File: config.mk
export PLATFORM = ihp-sg13g2
export DESIGN_NAME = td4_prog_loader_flat
export DESIGN_NICKNAME = d
export VERILOG_FILES = /design/src/rtl/td4_pkg.sv /design/src/rtl/td4_prog_loader_if.sv /design/src/rtl/td4_sync_edge.sv /design/src/rtl/td4_prog_loader.sv /design/src/flat_wrapper.sv
export SDC_FILE = /design/constraint.sdc
export NUM_CORES = 1
export LEC_CHECK = 0
export ABC_CLOCK_PERIOD_IN_PS = 2200
export BUFFER_PORTS_ARGS = -buffer_cell sg13g2_buf_4
export CAP_MARGIN = 15
export CORE_UTILIZATION = 65
export DETAILED_ROUTE_END_ITERATION = 10
export HOLD_SLACK_MARGIN = 0.08
export PLACE_DENSITY = 0.87
export SYNTH_ARGS = -nofsm -noshare
export SYNTH_HDL_FRONTEND = slang
export SYNTH_SLANG_ARGS = --single-unit
File: constraint.sdc
create_clock -name clk -period 2.2 [get_ports clk]
set_input_delay 0.22 -clock clk [delete_from_list [all_inputs] [get_ports clk]]
set_output_delay 0.22 -clock clk [all_outputs]
set_load 0.1 [all_outputs]
File: src/rtl/td4_pkg.sv
// Shared types and constants for the TD4 program loader.
package td4_pkg;

    localparam int unsigned TD4_AW    = 4;
    localparam int unsigned TD4_DW    = 8;
    localparam int unsigned TD4_DEPTH = 16;

    localparam logic [TD4_DW-1:0] CKSUM_GOOD = 8'h00;

    typedef enum logic [1:0] {
        IDLE = 2'd0,
        LOAD = 2'd1,
        RUN  = 2'd2,
        ERR  = 2'd3
    } td4_state_e;

endpackage

File: src/rtl/td4_prog_loader_if.sv
// Pin-side load bus plus core-side fetch/hold signals of the TD4 program loader.
interface td4_prog_loader_if
    import td4_pkg::*;
#(
    parameter int unsigned AW = TD4_AW,
    parameter int unsigned DW = TD4_DW
);
    logic          ld_start;
    logic          ld_strobe;
    logic [DW-1:0] ld_data;
    logic [AW-1:0] pc;
    logic [DW-1:0] instr;
    logic          cpu_hold;
    logic          load_busy;
    logic [AW-1:0] load_addr;
    logic          load_err;

    modport master (
        output ld_start, ld_strobe, ld_data, pc,
        input  instr, cpu_hold, load_busy, load_addr, load_err
    );

    modport slave (
        input  ld_start, ld_strobe, ld_data, pc,
        output instr, cpu_hold, load_busy, load_addr, load_err
    );

endinterface

File: src/rtl/td4_sync_edge.sv
// Multi-flop synchronizer for an asynchronous pin followed by a rising-edge pulse detector.
module td4_sync_edge #(
    parameter int unsigned SYNC_STAGES = 2
) (
    input  logic clk,
    input  logic rst_n,
    input  logic async_i,
    output logic rise_c
);

    logic [SYNC_STAGES-1:0] sync_q;
    logic                   prev_q;

    // Shift the pin in at bit 0; the oldest sample sits at the top bit.
    always_ff @(posedge clk or negedge rst_n) begin
        if (!rst_n) begin
            sync_q <= '0;
            prev_q <= 1'b0;
        end else begin
            sync_q <= SYNC_STAGES'({sync_q, async_i});
            prev_q <= sync_q[SYNC_STAGES-1];
        end
    end

    assign rise_c = sync_q[SYNC_STAGES-1] & ~prev_q;

endmodule

File: src/rtl/td4_prog_loader.sv
// TD4 program memory front end: pin-strobed 16-byte loader, combinational fetch, core hold.
// Optional PROG_CHECKSUM_EN appends a mod-256 checksum byte and an ERR state.
module td4_prog_loader
    import td4_pkg::*;
#(
    parameter int unsigned DEPTH       = TD4_DEPTH,
    parameter int unsigned AW          = TD4_AW,
    parameter int unsigned DW          = TD4_DW,
    parameter int unsigned SYNC_STAGES = 2
) (
    input  logic             clk,
    input  logic             rst_n,
    td4_prog_loader_if.slave bus
);

`ifdef PROG_CHECKSUM_EN
    localparam int unsigned CW = AW + 1;
`else
    localparam int unsigned CW = AW;
`endif

    td4_state_e    state_q, state_d;
    logic [CW-1:0] cnt_q, cnt_d;
    logic [DW-1:0] mem_q [DEPTH];
    logic          start_c, strobe_c, we_c;
    logic          cpu_hold_q, load_busy_q;
`ifdef PROG_CHECKSUM_EN
    logic [DW-1:0] sum_q, sum_d;
    logic          load_err_q;
`endif

    td4_sync_edge #(.SYNC_STAGES(SYNC_STAGES)) u_sync_start (
        .clk, .rst_n, .async_i(bus.ld_start), .rise_c(start_c)
    );

    td4_sync_edge #(.SYNC_STAGES(SYNC_STAGES)) u_sync_strobe (
        .clk, .rst_n, .async_i(bus.ld_strobe), .rise_c(strobe_c)
    );

    // Start wins over a coincident strobe; strobes outside LOAD are dropped.
    always_comb begin
        state_d = state_q;
        cnt_d   = cnt_q;
        we_c    = 1'b0;
`ifdef PROG_CHECKSUM_EN
        sum_d   = sum_q;
`endif
        if (start_c) begin
            state_d = LOAD;
            cnt_d   = '0;
`ifdef PROG_CHECKSUM_EN
            sum_d   = '0;
`endif
        end else begin
            case (state_q)
                LOAD: begin
                    if (strobe_c) begin
`ifdef PROG_CHECKSUM_EN
                        if (cnt_q == CW'(DEPTH)) begin
                            cnt_d   = '0;
                            state_d = (DW'(sum_q + bus.ld_data) == CKSUM_GOOD) ? RUN : ERR;
                        end else begin
                            we_c  = 1'b1;
                            sum_d = DW'(sum_q + bus.ld_data);
                            cnt_d = cnt_q + CW'(1);
                        end
`else
                        we_c  = 1'b1;
                        cnt_d = cnt_q + CW'(1);
                        if (cnt_q == CW'(DEPTH - 1)) begin
                            state_d = RUN;
                        end
`endif
                    end
                end
                default: ;
            endcase
        end
    end

    always_ff @(posedge clk or negedge rst_n) begin
        if (!rst_n) begin
            state_q     <= IDLE;
            cnt_q       <= '0;
            cpu_hold_q  <= 1'b1;
            load_busy_q <= 1'b0;
        end else begin
            state_q     <= state_d;
            cnt_q       <= cnt_d;
            cpu_hold_q  <= (state_d != RUN);
            load_busy_q <= (state_d == LOAD);
        end
    end

`ifdef PROG_CHECKSUM_EN
    always_ff @(posedge clk or negedge rst_n) begin
        if (!rst_n) begin
            sum_q      <= '0;
            load_err_q <= 1'b0;
        end else begin
            sum_q      <= sum_d;
            load_err_q <= (state_d == ERR);
        end
    end

    assign bus.load_err = load_err_q;
`else
    assign bus.load_err = 1'b0;
`endif

    // Flop-based program store; a same-cycle fetch of the written word sees old data.
    always_ff @(posedge clk or negedge rst_n) begin
        if (!rst_n) begin
            mem_q <= '{default: '0};
        end else if (we_c) begin
            mem_q[cnt_q[AW-1:0]] <= bus.ld_data;
        end
    end

    assign bus.instr     = mem_q[bus.pc];
    assign bus.cpu_hold  = cpu_hold_q;
    assign bus.load_busy = load_busy_q;
    assign bus.load_addr = cnt_q[AW-1:0];

endmodule

File: src/flat_wrapper.sv
// flat-port wrapper written by rule: the top's interface ports become plain ports
module td4_prog_loader_flat import td4_pkg::*;
#(
    parameter int unsigned DEPTH       = TD4_DEPTH,
    parameter int unsigned AW          = TD4_AW,
    parameter int unsigned DW          = TD4_DW,
    parameter int unsigned SYNC_STAGES = 2
)
  (clk, rst_n, bus_ld_start, bus_ld_strobe, bus_ld_data, bus_pc, bus_instr, bus_cpu_hold, bus_load_busy, bus_load_addr, bus_load_err);
  td4_prog_loader_if #(.AW(AW), .DW(DW)) bus_i ();
  input  logic clk;
  input  logic rst_n;
  input wire logic [$bits(bus_i.ld_start)-1:0] bus_ld_start;
  input wire logic [$bits(bus_i.ld_strobe)-1:0] bus_ld_strobe;
  input wire logic [$bits(bus_i.ld_data)-1:0] bus_ld_data;
  input wire logic [$bits(bus_i.pc)-1:0] bus_pc;
  output wire logic [$bits(bus_i.instr)-1:0] bus_instr;
  output wire logic [$bits(bus_i.cpu_hold)-1:0] bus_cpu_hold;
  output wire logic [$bits(bus_i.load_busy)-1:0] bus_load_busy;
  output wire logic [$bits(bus_i.load_addr)-1:0] bus_load_addr;
  output wire logic [$bits(bus_i.load_err)-1:0] bus_load_err;
  assign bus_i.ld_start = bus_ld_start;
  assign bus_i.ld_strobe = bus_ld_strobe;
  assign bus_i.ld_data = bus_ld_data;
  assign bus_i.pc = bus_pc;
  assign bus_instr = bus_i.instr;
  assign bus_cpu_hold = bus_i.cpu_hold;
  assign bus_load_busy = bus_i.load_busy;
  assign bus_load_addr = bus_i.load_addr;
  assign bus_load_err = bus_i.load_err;
  td4_prog_loader #(.DEPTH(DEPTH), .AW(AW), .DW(DW), .SYNC_STAGES(SYNC_STAGES)) u_core (.clk(clk), .rst_n(rst_n), .bus(bus_i));
endmodule
Yosys cells after proc, flatten, opt, wreduce, memory -nomap -nowiden
Index checks and enable logic that the tools add are counted.
- bits in registers: 142
- logic and storage cells: 58
- output and inout bits: 15
- $add $sub $neg: 1
- bitwise gates (word level): 6
- multiplexer cells: 16
- equality and inequality tests: 4
- order comparisons: 3
- reduce and logical (&&, ||, !) cells: 4
- operators with widths (operator ; number):
    $bwmux 128 ; 1
    $bmux 8 s4 ; 1
    $demux 8 s4 ; 1
    $mux 8 ; 3
    $mux 4 ; 3
    $ge 5x5->1 const B ; 2
    $not 4->5 ; 2
    $mux 2 ; 4
    $lt 5x1->1 const B ; 1
    $add 4x1->4 const B ; 1
    $eq 2x1->1 const B ; 2
    $eq 4x4->1 const B ; 1
    $reduce_bool 2->1 ; 2
    $mux 1 ; 3
    $and 1x1->1 ; 2
    $ne 2x2->1 const B ; 1
    $not 1->1 ; 2
    $reduce_and 2->1 ; 1
    $logic_and 1x1->1 ; 1

Longest topological paths before layout
Gate-level depths: netlist of run 1.
- depth in word-level cells: 6
- gate-level depth with buffers: 7

Modules after synthesis
From an unflattened synthesis of run 1, not the netlist that was laid out.
- cell total of the unflattened synthesis: 438
- area total of the unflattened synthesis: 11827.5 um^2
- by module, submodules not included (module ; times used ; area each (um^2) ; sequential area each (um^2) ; cells each):
    td4_prog_loader ; 1 ; 11508.1 ; 6662.5 ; 430
    td4_sync_edge ; 2 ; 159.7 ; 147.0 ; 4

Least setup slack after synthesis of run 1
Ideal clock, no wire load.
- kind: input to output
- start point: in bus_pc[2]
- end point: out bus_instr[6]
- path slack: 0.653 ns
- buffers on the path: 2
- data required time: 1.980 ns
- cell stages on the path: 5
- arrival: 1.327 ns
- cells stage by stage: buf_2 -> buf_2 -> mux4_1 -> a22oi_1 -> nand2_1
- longest elaborated chain between the ends: 4
- RTL lines (item ; RTL line ; RTL):
    start, declared ; flat_wrapper.sv:16 ; input wire logic [$bits(bus_i.pc)-1:0] bus_pc;
    $not 4->5 (not written as such) ; td4_prog_loader.sv:120 ; assign bus.instr = mem_q[bus.pc];
    $bmux 8 s4 ; td4_prog_loader.sv:120 ;
    $mux 8 (not written as such) (2 in a row) ; td4_prog_loader.sv:120 ;
    end, declared ; flat_wrapper.sv:17 ; output wire logic [$bits(bus_i.instr)-1:0] bus_instr;
No other way between the ends. The select of a mux whose other input is x is not followed.

Final worst setup path of run 1
- start point: reg u_core.u_sync_strobe.sync_q[1]
- end point: reg u_core.mem_q[39] in the netlist's numbering
- longest elaborated chain between the ends: 4
- RTL lines (item ; RTL line ; RTL):
    start, declared ; td4_sync_edge.sv:11 ; logic [SYNC_STAGES-1:0] sync_q;
    start signal, assigned ; td4_sync_edge.sv:20 ; sync_q <= SYNC_STAGES'({sync_q, async_i});
    $and 1x1->1 ; td4_sync_edge.sv:25 ; assign rise_c = sync_q[SYNC_STAGES-1] & ~prev_q;
    $mux 1 ; td4_prog_loader.sv:57 ; if (strobe_c) begin
    $mux 1 ; td4_prog_loader.sv:55 ; case (state_q)
    $mux 1 ; td4_prog_loader.sv:48 ; if (start_c) begin
    end signal, assigned by index ; td4_prog_loader.sv:116 ; mem_q[cnt_q[AW-1:0]] <= bus.ld_data;
    end, declared ; td4_prog_loader.sv:24 ; logic [DW-1:0] mem_q [DEPTH];
No other way between the ends.
A chain may end at the register's enable or synchronous reset.

==> results of run 1 <==
==> registers in the layout (all words and copies together) (netlist names) <==
name and count:
u_core.u_sync_start.sync_q 2, u_core.u_sync_start.prev_q 1, u_core.bus.load_addr 4, u_core.u_sync_strobe.sync_q 2
u_core.state_q 2, u_core.mem_q 128, u_core.bus.cpu_hold 1, u_core.u_sync_strobe.prev_q 1
u_core.bus.load_busy 1
==> Yosys cell counts, drive strengths merged <==
library cell / n
or3: 1
a21oi: 2
xnor2: 2
or2: 1
mux2: 128
buf: 42
nor3: 10
nor4: 3
a22oi: 16
tielo: 1
nor2b: 4
inv: 3
dfrbpq: 142
and3: 1
or4: 4
and2: 1
nand3: 1
o21ai: 1
dlygate4sd2: 8
nor2: 6
xor2: 1
nand4: 4
nand2b: 6
nand2: 13
mux4: 32
==> logic make-up (layout without fill, tap and decap cells) <==
family	after synthesis	after routing	synth area share (%)
compound gates	19	19	1.64
xor+xnor	3	3	0.356
buf+inv	53	166	6.93
flops	142	142	56.9
mux	160	160	29.0
other cells	1	1	0.0594
simple gates	55	55	5.12
==> per-stage QoR <==
stage / util [%] / power (W) / hold slack (ns) / instance area [µm²] / cells
finish: 73.9 / 0.00667 / 0.197 / 13400 / 546
global route: 73.9 / 0.00688 / 0.206 / 13400 / 546
CTS: 73.9 / 0.00668 / 0.199 / 13400 / 546
detailed placement: 67.7 / 0.00487 / 0.189 / 12300 / 472
global placement: 67.7 / 0.00483 / 0.188 / 12300 / 472
floorplan: - / 0.00468 / 0.184 / 12200 / 433
==> worst max path at each step <==
stage	cells after the start	startpoint	slack, ns	to
5_1_grt	6	u_core.u_sync_strobe.sync_q[1]	0.43	u_core.mem_q[33]
2_1_floorplan	5	bus_pc[2]	0.65	bus_instr[6]
4_1_cts	6	u_core.u_sync_strobe.sync_q[1]	0.55	u_core.mem_q[39]
3_5_place_dp	6	u_core.u_sync_strobe.sync_q[1]	0.58	u_core.mem_q[3]
3_3_place_gp	6	bus_pc[2]	0.61	bus_instr[1]
6_report	6	u_core.u_sync_strobe.sync_q[1]	0.55	u_core.mem_q[39]
==> routing by layer <==
metal	share of wire (%)	routed length (µm)	GRT usage, %	up-vias
Metal5	0	0	0	-
Metal1	-	-	-	1944
Metal2	54	10500	23.0	1825
Metal3	44	8700	14.9	56
Metal4	2.0	397	0.0613	0
==> cell usage in the layout (no fill, tap or decap), types with 2 or more instances in the layout <==
cell	netlist	layout
mux2_1	128	128
or4_1	4	4
xnor2_1	2	2
buf_2	5	3
nor2b_1	3	3
nor4_1	2	2
inv_1	3	17
nor3_2	9	9
a21oi_1	2	2
nor2_1	6	6
mux4_1	32	32
a22oi_1	16	16
buf_1	6	57
dlygate4sd3_1	0	11
nand2_1	11	11
nand2b_2	6	6
nand2_2	2	2
buf_8	16	16
buf_4	14	62
dfrbpq_1	142	142
nand4_1	4	4
==> final cells by class <==
cell class	count	area share, %
flip-flops and latches	142	52.0
clock buffers	49	6.41
inverters	3	0.122
tie cells	1	0.0543
clock inverters	14	0.570
multi-input cells	237	33.0
repair buffers	100	7.79
==> report_power, final <==
part / total [W] / internal (W) / switching [W]
Combinational: 0.000748 / 0.000390 / 0.000358
Clock: 0.00183 / 0.00110 / 0.000728
Sequential: 0.00409 / 0.00396 / 0.000133
==> critical path, cell delays in order (launching register included) <==
cell      delay, ns
dfrbpq_1       0.20
nor2b_2        0.12
nand4_1        0.14
buf_1          0.17
buf_1          0.19
nor3_2         0.44
mux2_1         0.26
==> impl_metrics.xml, run 1 <==
<?xml version="1.0" encoding="UTF-8"?>
<metrics>
  <group name="final_layout">
    <metric name="antenna_cells_inserted" unit="">0</metric>
    <metric name="multiInputGateArea" unit="µm²">4410</metric>
    <metric name="filler_cell_count" unit="">634</metric>
    <metric name="sequential_cell_area" unit="µm²">6960</metric>
    <metric name="areaGrowthSynthToFinish" unit="%">9.35</metric>
    <metric name="final_net_count" unit="">550</metric>
    <metric name="drive_above_1_share" unit="%">18.3</metric>
  </group>
  <group name="synthesis">
    <metric name="yosysTopAreaCell" unit="">dfrbpq_1</metric>
    <metric name="post_synth_main_area_contributors" unit="">dfrbpq_1, mux2_1, mux4_1, buf_8, buf_4</metric>
    <metric name="mappedNetlistArea" unit="µm²">12200</metric>
    <metric name="syn_nets" unit="">449</metric>
    <metric name="ys_seq_area_share" unit="%">56.9</metric>
    <metric name="ys_seq_elements" unit="">142</metric>
    <metric name="ys_warn_count" unit="">1</metric>
    <metric name="synth_cell_type_count" unit="">33</metric>
    <metric name="synthCells" unit="">433</metric>
    <metric name="synth_top_area_share" unit="%">56.9</metric>
    <metric name="avgSynthCellArea" unit="µm²">28.2</metric>
  </group>
  <group name="critical_path">
    <metric name="worstPathArrival" unit="ns">1.95</metric>
    <metric name="critPathKind" unit="">flop to flop</metric>
    <metric name="r2r-start" unit="">u_core.u_sync_strobe.sync_q[1]</metric>
    <metric name="setup.worst_path.end_class" unit="">flop</metric>
    <metric name="crit-reg2reg-capture" unit="">u_core.mem_q[39]</metric>
    <metric name="crit_path_max_fanout" unit="">8</metric>
    <metric name="worstRegToRegCells" unit="">6</metric>
    <metric name="start_kind" unit="">flop</metric>
    <metric name="worstPathRequired" unit="ns">2.50</metric>
    <metric name="register_to_register_setup_slack" unit="ns">0.55</metric>
  </group>
  <group name="run_status">
    <metric name="run_status" unit="">complete, but fails checks</metric>
    <metric name="violations" unit="">max-fanout violations</metric>
  </group>
  <group name="clocking">
    <metric name="htree_num_levels" unit="">5</metric>
    <metric name="cts-buffers-inserted" unit="">49</metric>
    <metric name="cts.repair_timing.setup_buffer_count" unit="">0</metric>
    <metric name="clk_root_buffer_cell" unit="">buf_4</metric>
    <metric name="worst_setup_hold_path_clk_slew" unit="ns">0.04</metric>
    <metric name="clock_sink_count" unit="">142</metric>
    <metric name="cts.hold.buffers_added" unit="">11</metric>
    <metric name="insertion_delay" unit="ns">0.43</metric>
    <metric name="tritoncts" unit="">built</metric>
    <metric name="cts-resized-gates" unit="">0</metric>
    <metric name="cts-root-to-sink-buffers" unit="">3</metric>
  </group>
  <group name="grt">
    <metric name="track_usage" unit="%">9.28</metric>
    <metric name="grt_max_degree" unit="">17</metric>
    <metric name="grt_pass1_vias" unit="">4333</metric>
    <metric name="antenna_violations_before_repair" unit="">0</metric>
    <metric name="grt_pass1_wl" unit="µm">30800</metric>
    <metric name="global_route.overflow_total" unit="">0</metric>
  </group>
  <group name="timing">
    <metric name="finalClockSkew" unit="ns">0.00922</metric>
    <metric name="fin_crit_sh" unit="%">74.8</metric>
    <metric name="report.final.hold_viol_count" unit="">0</metric>
    <metric name="worst_slew_margin_rel" unit="%">80.4</metric>
    <metric name="timing.final.max_slew_violations" unit="">0</metric>
    <metric name="worst-slew-pin-transition" unit="ns">0.491</metric>
    <metric name="layout_setup_ws" unit="ns">0.555</metric>
    <metric name="layout_min_cycle_time" unit="ns">1.65</metric>
    <metric name="drv_fanout" unit="">1</metric>
    <metric name="tns" unit="ns">0</metric>
    <metric name="final-setup-viol-count" unit="">0</metric>
    <metric name="fmaxAchievable" unit="MHz">608</metric>
    <metric name="grt_setup_unrepaired" unit="">no</metric>
  </group>
  <group name="min_path">
    <metric name="holdCritStartpoint" unit="">u_core.u_sync_strobe.sync_q[0]</metric>
    <metric name="hold_path_class" unit="">flop to flop</metric>
    <metric name="hold_end" unit="">u_core.u_sync_strobe.sync_q[1]</metric>
    <metric name="number_of_cells_on_the_worst_hold_path" unit="">0</metric>
  </group>
  <group name="run">
    <metric name="cap_viol_max_count" unit="">0</metric>
  </group>
  <group name="route">
    <metric name="post_drt_via_cell_ratio" unit="">7.01</metric>
    <metric name="routed-via-count" unit="">3825</metric>
    <metric name="drt_first_iter_violations" unit="">168</metric>
    <metric name="drt-total-wl" unit="µm">19600</metric>
    <metric name="drt_pass1_iterations" unit="">4</metric>
    <metric name="antenna_violating_nets_post_route" unit="">0</metric>
    <metric name="drcViolationCount" unit="">0</metric>
    <metric name="post_drt_wl_per_cell" unit="µm">35.9</metric>
  </group>
  <group name="power">
    <metric name="power_per_cell_area" unit="nW/µm²">499</metric>
    <metric name="ir_worst_vdd" unit="mV">6.09</metric>
    <metric name="leak_pwr" unit="nW">411</metric>
  </group>
  <group name="floorplanning">
    <metric name="dieHeight" unit="µm">172</metric>
    <metric name="placement_rows" unit="">35</metric>
    <metric name="num_io_pins" unit="">31</metric>
    <metric name="die-area" unit="µm²">29600</metric>
    <metric name="fp.coreArea" unit="µm²">18100</metric>
    <metric name="tap_cells" unit="">0</metric>
    <metric name="die_width" unit="µm">172</metric>
    <metric name="initial_core_util" unit="%">67.5</metric>
  </group>
  <group name="placement">
    <metric name="port-buffer-count" unit="">29</metric>
    <metric name="detailedPlace.worstSlack" unit="ns">0.583</metric>
    <metric name="dp_hpwl" unit="µm">13800</metric>
    <metric name="last_weighted_congestion_value_of_the_routability_driven_placer" unit="">0.473</metric>
  </group>
</metrics>
(Power assumes the default switching activity.)
==> run 2, diff against run 1 <==
--- a/config.mk
+++ b/config.mk
@@ -5,13 +5,14 @@
 export SDC_FILE = /design/constraint.sdc
 export NUM_CORES = 1
 export LEC_CHECK = 0
-export ABC_CLOCK_PERIOD_IN_PS = 2200
+export ABC_AREA = 1
+export ABC_CLOCK_PERIOD_IN_PS = 1450
 export BUFFER_PORTS_ARGS = -buffer_cell sg13g2_buf_4
 export CAP_MARGIN = 15
-export CORE_UTILIZATION = 65
+export CORE_UTILIZATION = 55
 export DETAILED_ROUTE_END_ITERATION = 10
 export HOLD_SLACK_MARGIN = 0.08
-export PLACE_DENSITY = 0.87
+export PLACE_DENSITY = 0.78
 export SYNTH_ARGS = -nofsm -noshare
 export SYNTH_HDL_FRONTEND = slang
 export SYNTH_SLANG_ARGS = --single-unit
==> constraint.sdc (replaced) <==
create_clock -name clk -period 1.45 [get_ports clk]
set_input_delay 0.145 -clock clk [delete_from_list [all_inputs] [get_ports clk]]
set_output_delay 0.145 -clock clk [all_outputs]
set_load 0.1 [all_outputs]
==> run 2 against run 1 <==
Net effect:
- the flow still finishes with violations (max-fanout violations)
- register-to-register slack worse by 0.41 ns
- clock skew barely moved
- largest cell class unchanged
- critical path type is now primary input to output pin
- hold slack got worse by 0.046 ns
- final area rose by 24%
- first-iteration DRC count rose to 3.3 times the previous value
- die area up 27%
- largest power group unchanged
==> impl_metrics.xml, run 2 <==
<?xml version="1.0" encoding="UTF-8"?>
<metrics>
  <group name="power">
    <metric name="totalPowerFinal" unit="W">0.0126</metric>
    <metric name="power_per_cell_area" unit="nW/µm²">763</metric>
    <metric name="netSwitchingFraction" unit="%">22.1</metric>
    <metric name="leak_pwr" unit="nW">626</metric>
    <metric name="power_switching" unit="W">0.00279</metric>
    <metric name="cellInternalPower" unit="W">0.00985</metric>
    <metric name="ir_worst_vdd" unit="mV">18.6</metric>
    <metric name="power.combinational.fraction" unit="%">14.0</metric>
    <metric name="clkPwrFrac" unit="%">37.2</metric>
    <metric name="pwr-share-seq" unit="%">48.8</metric>
  </group>
  <group name="timing">
    <metric name="fmaxAchievable" unit="MHz">734</metric>
    <metric name="fin_hold_ws" unit="ns">0.152</metric>
    <metric name="drv_fanout" unit="">1</metric>
    <metric name="fin_crit_sh" unit="%">94.0</metric>
    <metric name="report.final.hold_viol_count" unit="">0</metric>
    <metric name="timing.final.max_slew_violations" unit="">0</metric>
    <metric name="final-setup-viol-count" unit="">0</metric>
    <metric name="grt_setup_unrepaired" unit="">yes</metric>
    <metric name="layout_min_cycle_time" unit="ns">1.36</metric>
    <metric name="finalClockSkew" unit="ns">0.00873</metric>
    <metric name="worst_slew_margin_rel" unit="%">84.9</metric>
    <metric name="worst-slew-pin-transition" unit="ns">0.378</metric>
  </group>
  <group name="placement">
    <metric name="dp_hpwl" unit="µm">20900</metric>
    <metric name="port-buffer-count" unit="">29</metric>
    <metric name="last_weighted_congestion_value_of_the_routability_driven_placer" unit="">0.499</metric>
  </group>
  <group name="synthesis">
    <metric name="synth_cell_type_count" unit="">20</metric>
    <metric name="yosys_most_used_dff" unit="">dfrbpq_1</metric>
    <metric name="synthMuxAreaShare" unit="%">0</metric>
    <metric name="synth-simple-area-share" unit="%">37.8</metric>
    <metric name="synth.cells.most_frequent" unit="">nand2_1, dfrbpq_1, nand4_1</metric>
    <metric name="synthCells" unit="">938</metric>
    <metric name="synth-compound-area-share" unit="%">3.07</metric>
    <metric name="synth.most_common_cell" unit="">nand2_1</metric>
    <metric name="syn_nets" unit="">954</metric>
    <metric name="ys_warn_count" unit="">1</metric>
    <metric name="ys_seq_area_share" unit="%">50.1</metric>
    <metric name="mappedNetlistArea" unit="µm²">13900</metric>
    <metric name="avgSynthCellArea" unit="µm²">14.8</metric>
    <metric name="synth_comb_area_leader" unit="">simple AND/OR/NAND/NOR gates</metric>
    <metric name="yosysTopAreaCell" unit="">dfrbpq_1</metric>
    <metric name="synth-xor-area-share" unit="%">0</metric>
    <metric name="post_synth_main_area_contributors" unit="">dfrbpq_1, nand2_1, nand4_1, nand3_1, buf_1</metric>
    <metric name="synth_top_area_share" unit="%">50.1</metric>
    <metric name="ys_seq_elements" unit="">142</metric>
  </group>
  <group name="critical_path">
    <metric name="start_kind" unit="">primary input</metric>
    <metric name="crit_path_max_fanout" unit="">8</metric>
    <metric name="worstPathArrival" unit="ns">1.22</metric>
    <metric name="critPathKind" unit="">primary input to output pin</metric>
    <metric name="worstPathRequired" unit="ns">1.31</metric>
    <metric name="register_to_register_setup_slack" unit="ns">0.14</metric>
    <metric name="timing.critical_path.cells" unit="">buf_4, buf_8, buf_2, buf_2, buf_2, nand2_1, o21ai_1, a21oi_1, nand2_1, nand3_1, nand2_1, buf_4</metric>
    <metric name="crit_slowest_cell" unit="">buf_4</metric>
    <metric name="setup.worst_path.end_class" unit="">output pin</metric>
    <metric name="critical-path-max-stage-delay" unit="ns">0.18</metric>
  </group>
  <group name="final_layout">
    <metric name="most-common-layout-cells" unit="">nand2_1, buf_1, dfrbpq_1</metric>
    <metric name="areaGrowthSynthToFinish" unit="%">19.4</metric>
    <metric name="filler_cell_count" unit="">1171</metric>
    <metric name="final_net_count" unit="">1122</metric>
    <metric name="antenna_cells_inserted" unit="">0</metric>
    <metric name="largest_register" unit="">u_core.mem_q</metric>
    <metric name="flip_flop_count_of_the_largest_register_after_layout" unit="">128</metric>
    <metric name="commonest_non_fill_non_tap_cell_in_the_layout" unit="">nand2_1</metric>
    <metric name="drive_above_1_share" unit="%">11.4</metric>
    <metric name="post-route-util" unit="%">67.5</metric>
  </group>
  <group name="route">
    <metric name="drt_first_iter_violations" unit="">555</metric>
    <metric name="drt-total-wl" unit="µm">28700</metric>
    <metric name="routed-via-count" unit="">7133</metric>
    <metric name="drt_pass1_iterations" unit="">5</metric>
    <metric name="post_drt_wl_per_cell" unit="µm">25.7</metric>
    <metric name="antenna_violating_nets_post_route" unit="">0</metric>
    <metric name="drcViolationCount" unit="">0</metric>
    <metric name="post_drt_via_cell_ratio" unit="">6.38</metric>
  </group>
  <group name="floorplanning">
    <metric name="num_io_pins" unit="">31</metric>
    <metric name="die_width" unit="µm">194</metric>
    <metric name="initial_core_util" unit="%">56.5</metric>
    <metric name="dieHeight" unit="µm">194</metric>
    <metric name="placement_rows" unit="">41</metric>
    <metric name="fp.coreArea" unit="µm²">24500</metric>
    <metric name="die-area" unit="µm²">37600</metric>
    <metric name="tap_cells" unit="">0</metric>
  </group>
  <group name="clocking">
    <metric name="htree_num_levels" unit="">5</metric>
    <metric name="tritoncts" unit="">built</metric>
    <metric name="insertion_delay" unit="ns">0.37</metric>
    <metric name="worst_setup_hold_path_clk_slew" unit="ns">0.03</metric>
    <metric name="cts-root-to-sink-buffers" unit="">3</metric>
    <metric name="clk_root_buffer_cell" unit="">buf_8</metric>
    <metric name="clock_sink_count" unit="">142</metric>
    <metric name="cts-buffers-inserted" unit="">49</metric>
  </group>
  <group name="min_path">
    <metric name="hold_path_class" unit="">primary input to flop</metric>
  </group>
  <group name="grt">
    <metric name="grt_use_metal2" unit="%">26.0</metric>
    <metric name="track_usage" unit="%">10.6</metric>
    <metric name="routing_usage_on_metal3" unit="%">16.8</metric>
    <metric name="grt_max_degree" unit="">17</metric>
    <metric name="global_route.overflow_total" unit="">0</metric>
    <metric name="antenna_violations_before_repair" unit="">0</metric>
    <metric name="top_usage_layer" unit="">Metal2</metric>
    <metric name="grt.metal4_usage" unit="%">0.332</metric>
    <metric name="grt_pass1_vias" unit="">7078</metric>
    <metric name="grt_pass1_wl" unit="µm">45900</metric>
  </group>
  <group name="run_status">
    <metric name="run_status" unit="">complete, but fails checks</metric>
    <metric name="violations" unit="">max-fanout violations</metric>
  </group>
  <group name="run">
    <metric name="cap_viol_max_count" unit="">0</metric>
  </group>
</metrics>
==> run 2: kinds of logic after synthesis <==
group,after synthesis
other,1
AOI/OAI and AO/OA,47
and+or+nand+nor,612
buffers and inverters,136
DFF,142
==> run 2: final timing paths <==
path	from	end	cells past startpoint
max in group asynchronous	rst_n	u_core.u_sync_start.sync_q[0]	5
min in group asynchronous	rst_n	u_core.mem_q[126]	2
worst max-delay path	bus_pc[2]	bus_instr[3]	12
worst max register to register	u_core.bus.load_addr[2]	u_core.mem_q[4]	8
worst min-delay path	bus_ld_data[7]	u_core.mem_q[87]	4
worst min register to register	u_core.u_sync_strobe.sync_q[0]	u_core.u_sync_strobe.sync_q[1]	0
==> run 2: power by group through the flow <==
stage,registers (W),clock network (W),logic (W)
floorplan,0.00619,0,0.00110
global placement,0.00619,0,0.00164
detailed placement,0.00620,0,0.00169
global route,0.00622,0.00491,0.00196
CTS,0.00617,0.00471,0.00173
finish,0.00617,0.00470,0.00177
==> run 2: metal layers <==
metal	vias up	wire, µm	share of wire, %
Metal5	-	57	0.20
Metal3	280	12800	45
Metal1	3580	-	-
Metal4	11	1680	5.8
Metal2	3262	14100	49
==> run 2: worst max-delay path, delay by kind of cell <==
kind | cells | cell delay [ns]
and+or+nand+nor | 4 | 0.25
AOI/OAI and AO/OA | 2 | 0.12
buffers and inverters | 6 | 0.70
==> run 2: layout make-up <==
cell class | count | area, µm² | area share [%]
Clock buffer | 49 | 1500 | 9.08
Clock inverter | 14 | 76.2 | 0.460
Inverter | 36 | 196 | 1.18
Multi-Input combinational cell | 659 | 5680 | 34.3
Sequential cell | 142 | 6960 | 42.0
Tie cell | 1 | 7.26 | 0.0438
Timing Repair Buffer | 217 | 2150 | 13.0
==> run 2: per-stage QoR <==
stage | setup TNS [ns] | instances | setup slack (ns) | instance area [µm²]
floorplan | 0 | 938 | 0.0954 | 13900
global placement | 0 | 1042 | 0.107 | 14800
detailed placement | 0 | 1043 | 0.0404 | 14800
CTS | 0 | 1115 | 0.0222 | 16500
global route | -0.0152 | 1118 | -0.00743 | 16600
finish | 0 | 1118 | 0.0873 | 16600
==> run 2: what timing repair did <==
item                       in CTS  in global routing
setup endpoints to repair       0                 32
setup buffers                   0                  3
hold endpoints to repair       35                  0
hold buffers                    9                  0
resized for setup               0                  7
==> run 3, diff against run 2 <==
--- a/config.mk
+++ b/config.mk
@@ -6,13 +6,14 @@
 export NUM_CORES = 1
 export LEC_CHECK = 0
 export ABC_AREA = 1
-export ABC_CLOCK_PERIOD_IN_PS = 1450
+export ABC_CLOCK_PERIOD_IN_PS = 1500
 export BUFFER_PORTS_ARGS = -buffer_cell sg13g2_buf_4
 export CAP_MARGIN = 15
-export CORE_UTILIZATION = 55
+export CORE_UTILIZATION = 61
 export DETAILED_ROUTE_END_ITERATION = 10
 export HOLD_SLACK_MARGIN = 0.08
-export PLACE_DENSITY = 0.78
+export MAX_ROUTING_LAYER = Metal4
+export PLACE_DENSITY = 0.82
 export SYNTH_ARGS = -nofsm -noshare
 export SYNTH_HDL_FRONTEND = slang
 export SYNTH_SLANG_ARGS = --single-unit
==> constraint.sdc (replaced) <==
create_clock -name clk -period 1.5 [get_ports clk]
set_input_delay 0.15 -clock clk [delete_from_list [all_inputs] [get_ports clk]]
set_output_delay 0.15 -clock clk [all_outputs]
set_load 0.1 [all_outputs]
==> run 3 against run 2 <==
Net effect:
- the flow still finishes with violations (max-fanout violations)
- non-clock buffer count fell by 4
- worst setup slack improved by 0.023 ns
- hold slack got worse by 0.020 ns
- final cell count fell by 0.36%
- register-to-register slack barely moved
- core utilization rose by 6.9 points
- critical path depth fell by 6
- final area fell by 0.49%
- critical path type is now flop to output pin
==> impl_metrics.xml, run 3 (synthesized netlist as in run 2, its figures left out) <==
<?xml version="1.0" encoding="UTF-8"?>
<metrics>
  <group name="timing">
    <metric name="worst_slew_margin_rel" unit="%">84.2</metric>
    <metric name="final-setup-viol-count" unit="">0</metric>
    <metric name="timing.final.max_slew_violations" unit="">0</metric>
    <metric name="layout_setup_ws" unit="ns">0.110</metric>
    <metric name="drv_fanout" unit="">1</metric>
    <metric name="finalClockSkew" unit="ns">0.00816</metric>
    <metric name="layout_min_cycle_time" unit="ns">1.39</metric>
    <metric name="fmaxAchievable" unit="MHz">720</metric>
    <metric name="report.final.hold_viol_count" unit="">0</metric>
    <metric name="fin_crit_sh" unit="%">92.6</metric>
    <metric name="worst-slew-pin-transition" unit="ns">0.396</metric>
    <metric name="tns" unit="ns">0</metric>
  </group>
  <group name="placement">
    <metric name="last_weighted_congestion_value_of_the_routability_driven_placer" unit="">0.645</metric>
    <metric name="dp_hpwl" unit="µm">21400</metric>
    <metric name="port-buffer-count" unit="">29</metric>
    <metric name="placement.cell_area" unit="µm²">14700</metric>
    <metric name="detailedPlace.worstSlack" unit="ns">0.0915</metric>
  </group>
  <group name="critical_path">
    <metric name="crit-reg2reg-capture" unit="">u_core.mem_q[45]</metric>
    <metric name="register_to_register_setup_slack" unit="ns">0.13</metric>
    <metric name="critPathKind" unit="">flop to output pin</metric>
    <metric name="worstPathArrival" unit="ns">1.24</metric>
    <metric name="r2r-start" unit="">u_core.state_q[1]</metric>
    <metric name="worstPathRequired" unit="ns">1.35</metric>
    <metric name="crit_path_start" unit="">u_core.mem_q[35]</metric>
    <metric name="worstRegToRegCells" unit="">9</metric>
    <metric name="crit_end" unit="">bus_instr[3]</metric>
    <metric name="start_kind" unit="">flop</metric>
    <metric name="setup.worst_path.end_class" unit="">output pin</metric>
    <metric name="crit_path_max_fanout" unit="">2</metric>
  </group>
  <group name="floorplanning">
    <metric name="placement_rows" unit="">39</metric>
    <metric name="dieHeight" unit="µm">186</metric>
    <metric name="fp.coreArea" unit="µm²">22100</metric>
    <metric name="initial_core_util" unit="%">62.6</metric>
    <metric name="die-area" unit="µm²">34500</metric>
    <metric name="tap_cells" unit="">0</metric>
    <metric name="die_width" unit="µm">186</metric>
    <metric name="num_io_pins" unit="">31</metric>
  </group>
  <group name="route">
    <metric name="antenna_violating_nets_post_route" unit="">0</metric>
    <metric name="post_drt_via_cell_ratio" unit="">6.48</metric>
    <metric name="drt_first_iter_violations" unit="">547</metric>
    <metric name="drt_pass1_iterations" unit="">5</metric>
    <metric name="routed-via-count" unit="">7220</metric>
    <metric name="drt-total-wl" unit="µm">30000</metric>
    <metric name="drcViolationCount" unit="">0</metric>
    <metric name="post_drt_wl_per_cell" unit="µm">26.9</metric>
  </group>
  <group name="run">
    <metric name="cap_viol_max_count" unit="">0</metric>
  </group>
  <group name="run_status">
    <metric name="run_status" unit="">complete, but fails checks</metric>
    <metric name="violations" unit="">max-fanout violations</metric>
  </group>
  <group name="clocking">
    <metric name="insertion_delay" unit="ns">0.37</metric>
    <metric name="clock_sink_count" unit="">142</metric>
    <metric name="htree_num_levels" unit="">5</metric>
    <metric name="tritoncts" unit="">built</metric>
    <metric name="cts-buffers-inserted" unit="">49</metric>
    <metric name="cts-root-to-sink-buffers" unit="">3</metric>
    <metric name="worst_setup_hold_path_clk_slew" unit="ns">0.03</metric>
    <metric name="clk_root_buffer_cell" unit="">buf_8</metric>
  </group>
  <group name="final_layout">
    <metric name="most-common-layout-cells" unit="">nand2_1, buf_1, dfrbpq_1</metric>
    <metric name="filler_cell_count" unit="">939</metric>
    <metric name="multiInputGateArea" unit="µm²">5670</metric>
    <metric name="commonest_non_fill_non_tap_cell_in_the_layout" unit="">nand2_1</metric>
    <metric name="largest_register" unit="">u_core.mem_q</metric>
    <metric name="sequential_cell_area" unit="µm²">6960</metric>
    <metric name="drive_above_1_share" unit="%">11.0</metric>
    <metric name="layout_cell_area_excl_fill" unit="µm²">16500</metric>
    <metric name="areaGrowthSynthToFinish" unit="%">18.8</metric>
    <metric name="flip_flop_count_of_the_largest_register_after_layout" unit="">128</metric>
    <metric name="final_net_count" unit="">1118</metric>
    <metric name="antenna_cells_inserted" unit="">0</metric>
  </group>
  <group name="grt">
    <metric name="antenna_violations_before_repair" unit="">0</metric>
    <metric name="grt_pass1_vias" unit="">7045</metric>
    <metric name="global_route.overflow_total" unit="">0</metric>
    <metric name="grt_max_degree" unit="">17</metric>
    <metric name="grt_pass1_wl" unit="µm">47300</metric>
    <metric name="track_usage" unit="%">16.7</metric>
  </group>
  <group name="min_path">
    <metric name="hold_path_class" unit="">primary input to async pin</metric>
  </group>
  <group name="power">
    <metric name="ir_worst_vdd" unit="mV">11.5</metric>
    <metric name="power_per_cell_area" unit="nW/µm²">747</metric>
    <metric name="leak_pwr" unit="nW">489</metric>
  </group>
</metrics>
-- run 3: changes by cell type in the layout (fill, tap and decap cells not counted), sizes merged --
cell | before | now
buf | 257 | 255
dlygate4sd3 | 9 | 7
-- run 3: area by class of cell --
type	count	share of cell area, %
flip-flops and latches	142	42.2
clock inverters	14	0.462
tie cells	1	0.0440
inverters	36	1.19
clock buffers	49	9.12
multi-input cells	659	34.4
repair buffers	213	12.6
-- run 3: per-layer routing --
| metal | track usage, % | wire length (µm) |
|---|---|---|
| Metal2 | 30.7 | 14900 |
| Metal3 | 18.2 | 13000 |
| Metal4 | 0.859 | 2120 |
| Metal5 | - | 0 |
-- run 3: report_power, final --
| part | switching, W | internal [W] |
|---|---|---|
| logic | 0.00111 | 0.000634 |
| registers | 0.000254 | 0.00573 |
| clock network | 0.00140 | 0.00319 |
-- run 3: worst min path at each step --
stage / end / startpoint / slack [ns]
5_1_grt: u_core.mem_q[113] / rst_n / 0.11
3_5_place_dp: u_core.u_sync_strobe.sync_q[1] / u_core.u_sync_strobe.sync_q[0] / 0.18
2_1_floorplan: u_core.u_sync_start.sync_q[0] / bus_ld_start / 0.18
3_3_place_gp: u_core.u_sync_strobe.sync_q[1] / u_core.u_sync_strobe.sync_q[0] / 0.18
6_report: u_core.mem_q[113] / rst_n / 0.13
4_1_cts: u_core.mem_q[113] / rst_n / 0.12
-- run 3: worst max-delay path: stages (launching register included) --
cell and delay [ns]:
dfrbpq_1 0.19, nand2b_1 0.08, nand3_1 0.11, nand3_1 0.08, nand3_1 0.16, nand2_1 0.08, buf_4 0.17
-- run 3: metrics by stage --
step	util [%]	hold slack [ns]	total power, W	cells
floorplan	-	0.182	0.00705	938
global placement	66.5	0.184	0.00763	1039
detailed placement	66.5	0.184	0.00768	1039
CTS	74.3	0.119	0.0123	1113
global route	74.4	0.108	0.0127	1114
finish	74.4	0.132	0.0123	1114
-- run 3: what timing repair did --
item	4_1_cts	5_1_grt
gates resized for setup	0	2
setup buffers	4	1
hold endpoints to repair	28	0
setup endpoints to repair	1	9
cloned	0	0
hold buffers	7	0
pin swaps	1	2
